--- src/rtl/neuron_update_sequencer_pkg.sv ---
// Shared types and helpers for the neuron update sequencer.
package neuron_update_sequencer_pkg;

    typedef enum logic [2:0] {
        ST_IDLE   = 3'd0,
        ST_READ   = 3'd1,
        ST_WAIT   = 3'd2,
        ST_UPDATE = 3'd3,
        ST_WRITE  = 3'd4,
        ST_EMIT   = 3'd5,
        ST_INIT   = 3'd6,
        ST_DONE   = 3'd7
    } seq_state_t;

    // Limit a requested neuron count to the addressable range 2^aw.
    function automatic int unsigned clamp_count(input int unsigned n, input int unsigned aw);
        int unsigned limit;
        limit = 32'd1 << aw;
        return (n > limit) ? limit : n;
    endfunction

endpackage

--- src/rtl/neuron_update_sequencer_latency.sv ---
// Load/decrement down-counter that times the state-RAM read latency.
module seq_latency_counter #(
    parameter int unsigned WIDTH = 1
) (
    input  logic             clk,
    input  logic             rst_n,
    input  logic             load,
    input  logic [WIDTH-1:0] load_value,
    input  logic             dec,
    output logic             zero
);

    logic [WIDTH-1:0] count;

    // Load has priority; decrement saturates at zero.
    always_ff @(posedge clk or negedge rst_n) begin
        if (!rst_n) begin
            count <= '0;
        end else if (load) begin
            count <= load_value;
        end else if (dec && (count != '0)) begin
            count <= count - WIDTH'(1);
        end
    end

    assign zero = (count == '0);

endmodule

--- src/rtl/neuron_update_sequencer.sv ---
// Per-timestep controller walking a neuron layer through one shared LIF unit.
module neuron_update_sequencer
    import neuron_update_sequencer_pkg::*;
#(
    parameter int unsigned ADDR_WIDTH = 8,
    parameter int unsigned RD_LATENCY = 1
) (
    input  logic                  clk,
    input  logic                  rst_n,
    input  logic                  start,
    input  logic                  initialize,
    input  logic [ADDR_WIDTH:0]   num_neurons,
    output logic                  state_rd_en,
    output logic [ADDR_WIDTH-1:0] state_rd_addr,
    output logic                  state_wr_en,
    output logic                  state_wr_init,
    output logic [ADDR_WIDTH-1:0] state_wr_addr,
    output logic                  neuron_update_en,
    input  logic                  spike_in,
    output logic                  spike_valid,
    input  logic                  spike_ready,
    output logic [ADDR_WIDTH-1:0] spike_addr,
    output logic                  busy,
    output logic                  done
);

    localparam int unsigned CW = (RD_LATENCY > 1) ? $clog2(RD_LATENCY) : 1;
    // WAIT lasts RD_LATENCY cycles: counter starts at RD_LATENCY-1 and exits on zero.
    localparam logic [CW-1:0] LAT_LOAD = CW'(RD_LATENCY - 1);

    seq_state_t            state;
    seq_state_t            state_next;
    logic [ADDR_WIDTH-1:0] index;
    logic [ADDR_WIDTH:0]   n_lat;
    logic [ADDR_WIDTH:0]   n_req;
    logic                  go;
    logic                  last;
    logic                  lat_zero;

    assign n_req = (ADDR_WIDTH+1)'(clamp_count(32'(num_neurons), ADDR_WIDTH));
    assign go    = start | initialize;
    // Terminal compare against the latched count, so index N-1 = 2^ADDR_WIDTH-1 never wraps.
    assign last  = ({1'b0, index} == (n_lat - (ADDR_WIDTH+1)'(1)));

    seq_latency_counter #(
        .WIDTH (CW)
    ) u_latency (
        .clk        (clk),
        .rst_n      (rst_n),
        .load       (state == ST_READ),
        .load_value (LAT_LOAD),
        .dec        (state == ST_WAIT),
        .zero       (lat_zero)
    );

    // State register.
    always_ff @(posedge clk or negedge rst_n) begin
        if (!rst_n) begin
            state <= ST_IDLE;
        end else begin
            state <= state_next;
        end
    end

    // Index and latched layer size; index advances only after a neuron is fully retired.
    always_ff @(posedge clk or negedge rst_n) begin
        if (!rst_n) begin
            index <= '0;
            n_lat <= '0;
        end else begin
            case (state)
                ST_IDLE: begin
                    if (go) begin
                        index <= '0;
                        n_lat <= n_req;
                    end
                end
                ST_WRITE: if (!spike_in && !last)   index <= index + ADDR_WIDTH'(1);
                ST_EMIT:  if (spike_ready && !last) index <= index + ADDR_WIDTH'(1);
                ST_INIT:  if (!last)                index <= index + ADDR_WIDTH'(1);
                default: ;
            endcase
        end
    end

    // Next-state logic.
    always_comb begin
        state_next = state;
        case (state)
            ST_IDLE: begin
                if (initialize) begin
                    state_next = (n_req == '0) ? ST_DONE : ST_INIT;
                end else if (start) begin
                    state_next = (n_req == '0) ? ST_DONE : ST_READ;
                end
            end
            ST_READ:   state_next = ST_WAIT;
            ST_WAIT:   if (lat_zero) state_next = ST_UPDATE;
            ST_UPDATE: state_next = ST_WRITE;
            ST_WRITE: begin
                if (spike_in)  state_next = ST_EMIT;
                else if (last) state_next = ST_DONE;
                else           state_next = ST_READ;
            end
            ST_EMIT: begin
                if (spike_ready) state_next = last ? ST_DONE : ST_READ;
            end
            ST_INIT:   if (last) state_next = ST_DONE;
            ST_DONE:   state_next = ST_IDLE;
            default:   state_next = ST_IDLE;
        endcase
    end

    // Moore outputs decoded from the state register and index.
    always_comb begin
        state_rd_en      = 1'b0;
        state_rd_addr    = '0;
        state_wr_en      = 1'b0;
        state_wr_init    = 1'b0;
        state_wr_addr    = '0;
        neuron_update_en = 1'b0;
        spike_valid      = 1'b0;
        spike_addr       = '0;
        busy             = (state != ST_IDLE);
        done             = 1'b0;
        case (state)
            ST_READ: begin
                state_rd_en   = 1'b1;
                state_rd_addr = index;
            end
            ST_UPDATE: neuron_update_en = 1'b1;
            ST_WRITE: begin
                state_wr_en   = 1'b1;
                state_wr_addr = index;
            end
            ST_EMIT: begin
                spike_valid = 1'b1;
                spike_addr  = index;
            end
            ST_INIT: begin
                state_wr_en   = 1'b1;
                state_wr_init = 1'b1;
                state_wr_addr = index;
            end
            ST_DONE: done = 1'b1;
            default: ;
        endcase
    end

endmodule

--- config.mk ---
export PLATFORM = ihp-sg13g2
export DESIGN_NAME = neuron_update_sequencer
export DESIGN_NICKNAME = d
export VERILOG_FILES = /design/src/rtl/neuron_update_sequencer_pkg.sv /design/src/rtl/neuron_update_sequencer_latency.sv /design/src/rtl/neuron_update_sequencer.sv
export SDC_FILE = /design/constraint.sdc
export NUM_CORES = 1
export LEC_CHECK = 0
export BUFFER_PORTS_ARGS = -buffer_cell sg13g2_buf_1
export CAP_MARGIN = 20
export CELL_PAD_IN_SITES_DETAIL_PLACEMENT = 2
export CELL_PAD_IN_SITES_GLOBAL_PLACEMENT = 2
export CORE_ASPECT_RATIO = 1.1
export CORE_MARGIN = 20
export CORE_UTILIZATION = 36
export CTS_CLUSTER_SIZE = 5
export DETAILED_ROUTE_END_ITERATION = 16
export PLACE_DENSITY_LB_ADDON = 0.12
export SLEW_MARGIN = 20
export SYNTH_ARGS = -nofsm -noshare
export SYNTH_HDL_FRONTEND = slang
export SYNTH_SLANG_ARGS = --single-unit
export TNS_END_PERCENT = 1
--- constraint.sdc ---
create_clock -name clk -period 4.3 [get_ports clk]
set_input_delay 1.29 -clock clk [delete_from_list [all_inputs] [get_ports clk]]
set_output_delay 1.29 -clock clk [all_outputs]
set_load 0.01 [all_outputs]
==> results.json, run 1 <==
{
  "row_count": 24,
  "vdd_drop_max_uv": 3503,
  "worst_ep_arrival_time_ns": 1.30,
  "syn-num-nets": 246,
  "synth_top_area_cell": "dfrbpq_1",
  "grt_setup_unrepaired": "false",
  "boundaryPins": 46,
  "finalCriticalPeriod_ns": 2.594,
  "crit_required_ns": 3.01,
  "r2r_cells": 10,
  "clkSlewWorstSetupHoldPaths_ns": 0.05,
  "finalWeightedCongestion": 0.4917,
  "status": "finished, final reports clean",
  "chipWidth_um": 128.1,
  "critical_path_peak_fanout": 8,
  "start_util": 0.3857,
  "grt_antenna_before_repair": 0,
  "most_frequently_used_flop_master_after_synthesis": "dfrbpq_1",
  "ys_seq_area_frac": 0.3347,
  "worst_slew_pin_slew_ns": 0.3444,
  "worst_slack_ns": 1.706,
  "syn-cell-area_um2": 3074,
  "endpoint_kind": "primary output",
  "area_growth_syn_to_layout_pct": 13.11,
  "cell_chain_critical_path": "buf_1, nand2_1, nor2_1, and2_1, buf_1",
  "timing_max_transition_violations_final": 0,
  "clock_skew_ns": 0.003259,
  "post-cts-setup-buffers": 0,
  "fanout_violations": 0,
  "synth_xor_xnor_area_share": 0.01889,
  "yosysWarningCount": 1,
  "fillerInstances": 586,
  "yosys.area_share.simple": 0.3997,
  "cpMaxStageDelayCell": "nor2_1",
  "vias_in_the_first_global_route": 1963,
  "syn_area_per_cell_um2": 13.31,
  "worst_hold_path_type": "reg -> reg",
  "design.final.nets": 305,
  "postSynthRegisterBits": 21,
  "design.die.area_um2": 17540,
  "critical_path.reg2reg.endpoint": "index[7]",
  "grt_start_max_net_pins": 9,
  "drive_gt1_frac": 0.05155,
  "port-buffer-count": 45,
  "dieHeight_um": 136.9,
  "synth_compound_area_frac": 0.1576,
  "netlist.area_leader.share": 0.3347,
  "cts_hold_repair.buffers": 0,
  "crit_path_frequent_cell": "buf_1",
  "fp.coreArea_um2": 7969,
  "setup_tns_ns": 0,
  "holdPathStages": 2,
  "drt_first_iter_violations": 55,
  "hold_path_origin": "u_latency.count",
  "worst_r2r_startpoint": "state[0]",
  "ys_types": 31,
  "source_to_sink_clock_delay_at_the_later_pin_of_the_worst_skew_pair_ns": 0.19,
  "wirelength_um": 8017,
  "worst-setup-path-type": "reg -> out",
  "max-cap-violations": 0,
  "clock_tree.root_cell": "buf_4",
  "numCtsBuffers": 5,
  "insertedDiodeCount": 0,
  "worstSetupStartpointType": "flop",
  "timing_hold_violations_final": 0,
  "first_pass_grt_wire_length_um": 12790,
  "synth_top_cells_by_area": "dfrbpq_1, and2_1, o21ai_1",
  "drtPass1Iterations": 4,
  "cpPeakStageDelay_ns": 0.30,
  "route.antenna.remaining_nets": 0,
  "synth_comb_area_leader": "simple AND/OR/NAND/NOR gates",
  "timing.max_slew.rel_slack": 0.8627,
  "routed_length_per_placed_instance_um": 27.55,
  "pwr_density_cell_nw_per_um2": 286.0,
  "tritoncts": "built",
  "post_synth_mux_area_share": 0.01771,
  "cts_resized": 0,
  "fmax_mhz": 385.6,
  "cts_max_path_buffers": 2,
  "vias": 1806,
  "clock_sink_count": 21,
  "routed_via_density": 6.206,
  "min_period_over_period": 0.6032,
  "totalPowerFinal_w": 0.0009944,
  "taps": 0,
  "synth_top_cells_by_count": "and2_1, nand2_1, o21ai_1",
  "post-dp-hpwl_um": 6676,
  "gr-usage-all-layers": 0.06326,
  "rrSetupSlack_ns": 2.33,
  "htree_levels": 2,
  "residual_drc": 0,
  "grt.overflow.total": 0,
  "standby_leakage_power_nw": 281.1,
  "worstHoldEndpoint": "u_latency.count",
  "finalSetupViolations": 0,
  "syn-instance-count": 231,
  "yosys.cell_count.top_type": "and2_1",
  "place_ws_ns": 1.530
}
-- worst max path at each step --
stage               start  slack, ns          endpoint
6_report         state[2]       1.71     spike_addr[1]
5_1_grt          state[2]       1.58     spike_addr[2]
4_1_cts          state[2]       1.69     spike_addr[1]
3_5_place_dp   initialize       1.53          index[5]
3_3_place_gp   initialize       1.63          index[5]
2_1_floorplan    state[1]       2.02  state_rd_addr[0]
-- flip-flops by register name, summed over array words and instances (netlist names) --
| name | flops |
|---|---|
| index | 8 |
| n_lat | 9 |
| state | 3 |
| u_latency.count | 1 |
-- power breakdown --
part            total, W  switching [W]  internal, W
Combinational   0.000479       0.000288     0.000191
Clock          0.0000939      0.0000487    0.0000450
Sequential      0.000422      0.0000580     0.000364
-- cell usage in the layout (no fill, tap or decap) --
cell type	Yosys	layout
a21o_1	3	3
a221oi_1	3	3
a21oi_1	14	14
a22oi_1	4	4
nand2_2	1	1
dfrbpq_1	21	21
inv_1	10	13
nor3_2	1	1
nand3b_1	2	2
mux2_1	3	3
nor4_2	1	1
nor2_1	11	11
xor2_1	1	1
and2_1	28	28
xnor2_1	3	3
nor4_1	4	4
or4_2	6	6
a21o_2	1	1
buf_1	9	66
and3_1	3	3
or2_1	1	1
nand2_1	24	24
nor2b_1	10	10
nand2b_1	16	16
nand3_1	3	3
nor3_1	12	12
buf_4	2	5
or3_1	5	5
o21ai_1	24	24
nand4_1	2	2
-- layout make-up --
type                    count  area, um^2  share of cell area
multi-input cells         186        1825              0.5251
flip-flops and latches     21        1029              0.2959
repair buffers             66       479.0              0.1378
clock buffers               5       72.58             0.02088
inverters                  10       54.43             0.01566
clock inverters             3       16.33            0.004697
-- worst max-delay path, delay by kind of cell, from the launching register on --
| kind | cells | cell delay [ns] |
|---|---|---|
| buf+inv | 2 | 0.28 |
| flops | 1 | 0.25 |
| simple gates | 3 | 0.58 |
-- routing by layer --
metal / share of wire / routed length, um / global-route usage / vias to the layer above
Metal1: - / - / - / 929
Metal2: 0.55 / 4408 / 0.1598 / 868
Metal3: 0.45 / 3597 / 0.09890 / 9
Metal4: 0.0012 / 10 / 0 / 0
Metal5: 0 / 0 / 0 / -
-- per-stage QoR --
step / cells / utilization / area [um^2] / hold slack, ns
finish: 291 / 0.4362 / 3476 / 0.3135
global route: 291 / 0.4362 / 3476 / 0.3293
CTS: 291 / 0.4362 / 3476 / 0.3196
detailed placement: 283 / 0.4251 / 3387 / 0.3061
global placement: 283 / 0.4251 / 3387 / 0.2917
floorplan: 231 / - / 3074 / 0.2641
-- cells by family (layout without fill, tap and decap cells) --
logic type / count (synthesis) / in the layout
and+or+nand+nor: 130 / 130
AOI/OAI and AO/OA: 49 / 49
buffers and inverters: 24 / 84
DFF: 21 / 21
xor gates and xnor gates: 4 / 4
muxes: 3 / 3
(Power assumes the default switching activity.)
==> inputs of run 2 (changes only) <==
Settings changed: CORE_UTILIZATION 36 to 33.
Clock period 4.3 ns to 2.4 ns, I/O delays scaled along.
==> run 2 against run 1 <==
Non-clock buffer count increased by 1. Via count decreased by 0.44%. Critical path type unchanged. Power increased by 77%. Final area increased by 0.21%. Core utilization decreased by 5.0 points. Combinational power increased by 76%.
==> results.json, run 2 (synthesized netlist as in run 1, its figures left out) <==
{
  "worstPathBufferInverterCount": 2,
  "insertedDiodeCount": 0,
  "drive_gt1_frac": 0.05137,
  "finish.cell_count_without_fillers": 292,
  "pwr_density_cell_nw_per_um2": 506.5,
  "dp_cells": 284,
  "setup_tns_ns": 0,
  "metal4WireLength_um": 83,
  "endpoint_kind": "primary output",
  "fmax_mhz": 514.2,
  "worst_slew_pin_slew_ns": 0.3217,
  "cts_hold_repair.buffers": 0,
  "timing_max_transition_violations_final": 0,
  "critical_path_peak_fanout": 8,
  "worst_ep_arrival_time_ns": 1.22,
  "registers.top_by_ff_count": "n_lat",
  "boundaryPins": 46,
  "max-cap-violations": 0,
  "grt.overflow.total": 0,
  "residual_drc": 0,
  "status": "finished, final reports clean",
  "grt_setup_unrepaired": "false",
  "post-cts-setup-buffers": 0,
  "vias": 1798,
  "post-dp-hpwl_um": 6476,
  "cts_resized": 0,
  "finalCriticalPeriod_ns": 1.945,
  "route.antenna.remaining_nets": 0,
  "htree_levels": 2,
  "row_count": 26,
  "tritoncts": "built",
  "worst_setup_path_startpoint": "state[2]",
  "hold_path_origin": "u_latency.count",
  "totalPowerFinal_w": 0.001764,
  "source_to_sink_clock_delay_at_the_later_pin_of_the_worst_skew_pair_ns": 0.19,
  "fanout_violations": 0,
  "worst_slack_ns": 0.4554,
  "standby_leakage_power_nw": 341.8,
  "drt_first_iter_violations": 64,
  "cpLargestDelayFamily": "simple AND/OR/NAND/NOR gates",
  "crit_required_ns": 1.68,
  "area_growth_syn_to_layout_pct": 13.34,
  "start_util": 0.3411,
  "wirelength_um": 7842,
  "worst_hold_path_type": "reg -> reg",
  "timing_hold_violations_final": 0,
  "routed_length_per_placed_instance_um": 26.86,
  "grt_antenna_before_repair": 0,
  "finalWeightedCongestion": 0.5433,
  "cts_max_path_buffers": 2,
  "cpMaxStageDelayCell": "nor2_1",
  "cpPeakStageDelay_ns": 0.29,
  "dieHeight_um": 141.2,
  "design.die.area_um2": 18640,
  "clock_tree.root_cell": "buf_4",
  "finalSetupViolations": 0,
  "worstSetupStartpointType": "flop",
  "layout.cells.most_common_list": "buf_1, and2_1, nand2_1, o21ai_1, dfrbpq_1",
  "design.final.nets": 306,
  "largest_reg_flops": 9,
  "routed_via_density": 6.158,
  "layout.cells.most_common": "buf_1",
  "worst_r2r_startpoint": "n_lat[0]",
  "port-buffer-count": 45,
  "clkSlewWorstSetupHoldPaths_ns": 0.04,
  "timing.max_slew.rel_slack": 0.8717,
  "clock_skew_ns": 0.002556,
  "largest_registers": "n_lat: 9 flops, index: 8 flops, state: 3 flops",
  "place_ws_ns": 0.4072,
  "chipWidth_um": 132.0,
  "worst-setup-path-type": "reg -> out",
  "first_pass_grt_wire_length_um": 12340,
  "fp.coreArea_um2": 9010,
  "vias_in_the_first_global_route": 1895,
  "clock_sink_count": 21,
  "numCtsBuffers": 5,
  "metal3RoutedLength_um": 3439,
  "min_period_over_period": 0.8103,
  "dpl_cell_area_um2": 3395,
  "crit_path_frequent_cell": "buf_1",
  "vdd_drop_max_uv": 5036,
  "drtPass1Iterations": 4,
  "grt_start_max_net_pins": 9,
  "cell_chain_critical_path": "buf_1, nand2_1, nor2_1, and2_1, buf_1",
  "fin_area_um2": 3484,
  "gr-usage-all-layers": 0.05852,
  "taps": 0,
  "detail_route.wirelength.metal2_um": 4319
}
==> run 2: cell types whose count changed in the layout (fill, tap and decap cells not counted), sizes merged <==
cell	before	now
buf	71	72
==> run 2: per-layer routing <==
layer / share of wire / GRT usage / up-vias
Metal5: 0 / 0 / -
Metal4: 0.011 / 0 / 0
Metal3: 0.44 / 0.08885 / 21
Metal2: 0.55 / 0.1542 / 846
Metal1: - / - / 931
==> run 2: layout make-up <==
class	count	area [um^2]
clock inverter	3	16.33
inverter	10	54.43
clock buffer	5	72.58
fill	674	5527
sequential	21	1029
timing repair buffer	67	486.3
multi-input combinational	186	1825
==> run 2: power breakdown <==
group | total, W | switching [W] | internal, W
logic | 0.000843 | 0.000500 | 0.000343
clock network | 0.000166 | 0.0000848 | 0.0000806
registers | 0.000756 | 0.000104 | 0.000652
total | 0.00176 | 0.000688 | 0.00108
==> run 2: worst paths after layout <==
kind,cells after the start,endpoint,slack [ns]
max,5,spike_addr[7],0.46
min,2,u_latency.count,0.30
max reg2reg,8,index[1],0.69
min reg2reg,2,u_latency.count,0.30
max in group asynchronous,2,index[2],1.24
min in group asynchronous,1,u_latency.count,0.85
==> run 2: worst min-delay path, cell delays in order, from the launching register on <==
cell      delay [ns]
dfrbpq_1        0.20
o21ai_1         0.05
inv_1           0.03
==> run 2: through the flow <==
step	hold slack, ns	utilization
2_1_floorplan	0.2641	-
3_3_place_gp	0.2860	0.3768
3_5_place_dp	0.2914	0.3768
4_1_cts	0.3052	0.3866
5_1_grt	0.3214	0.3866
6_report	0.2960	0.3866
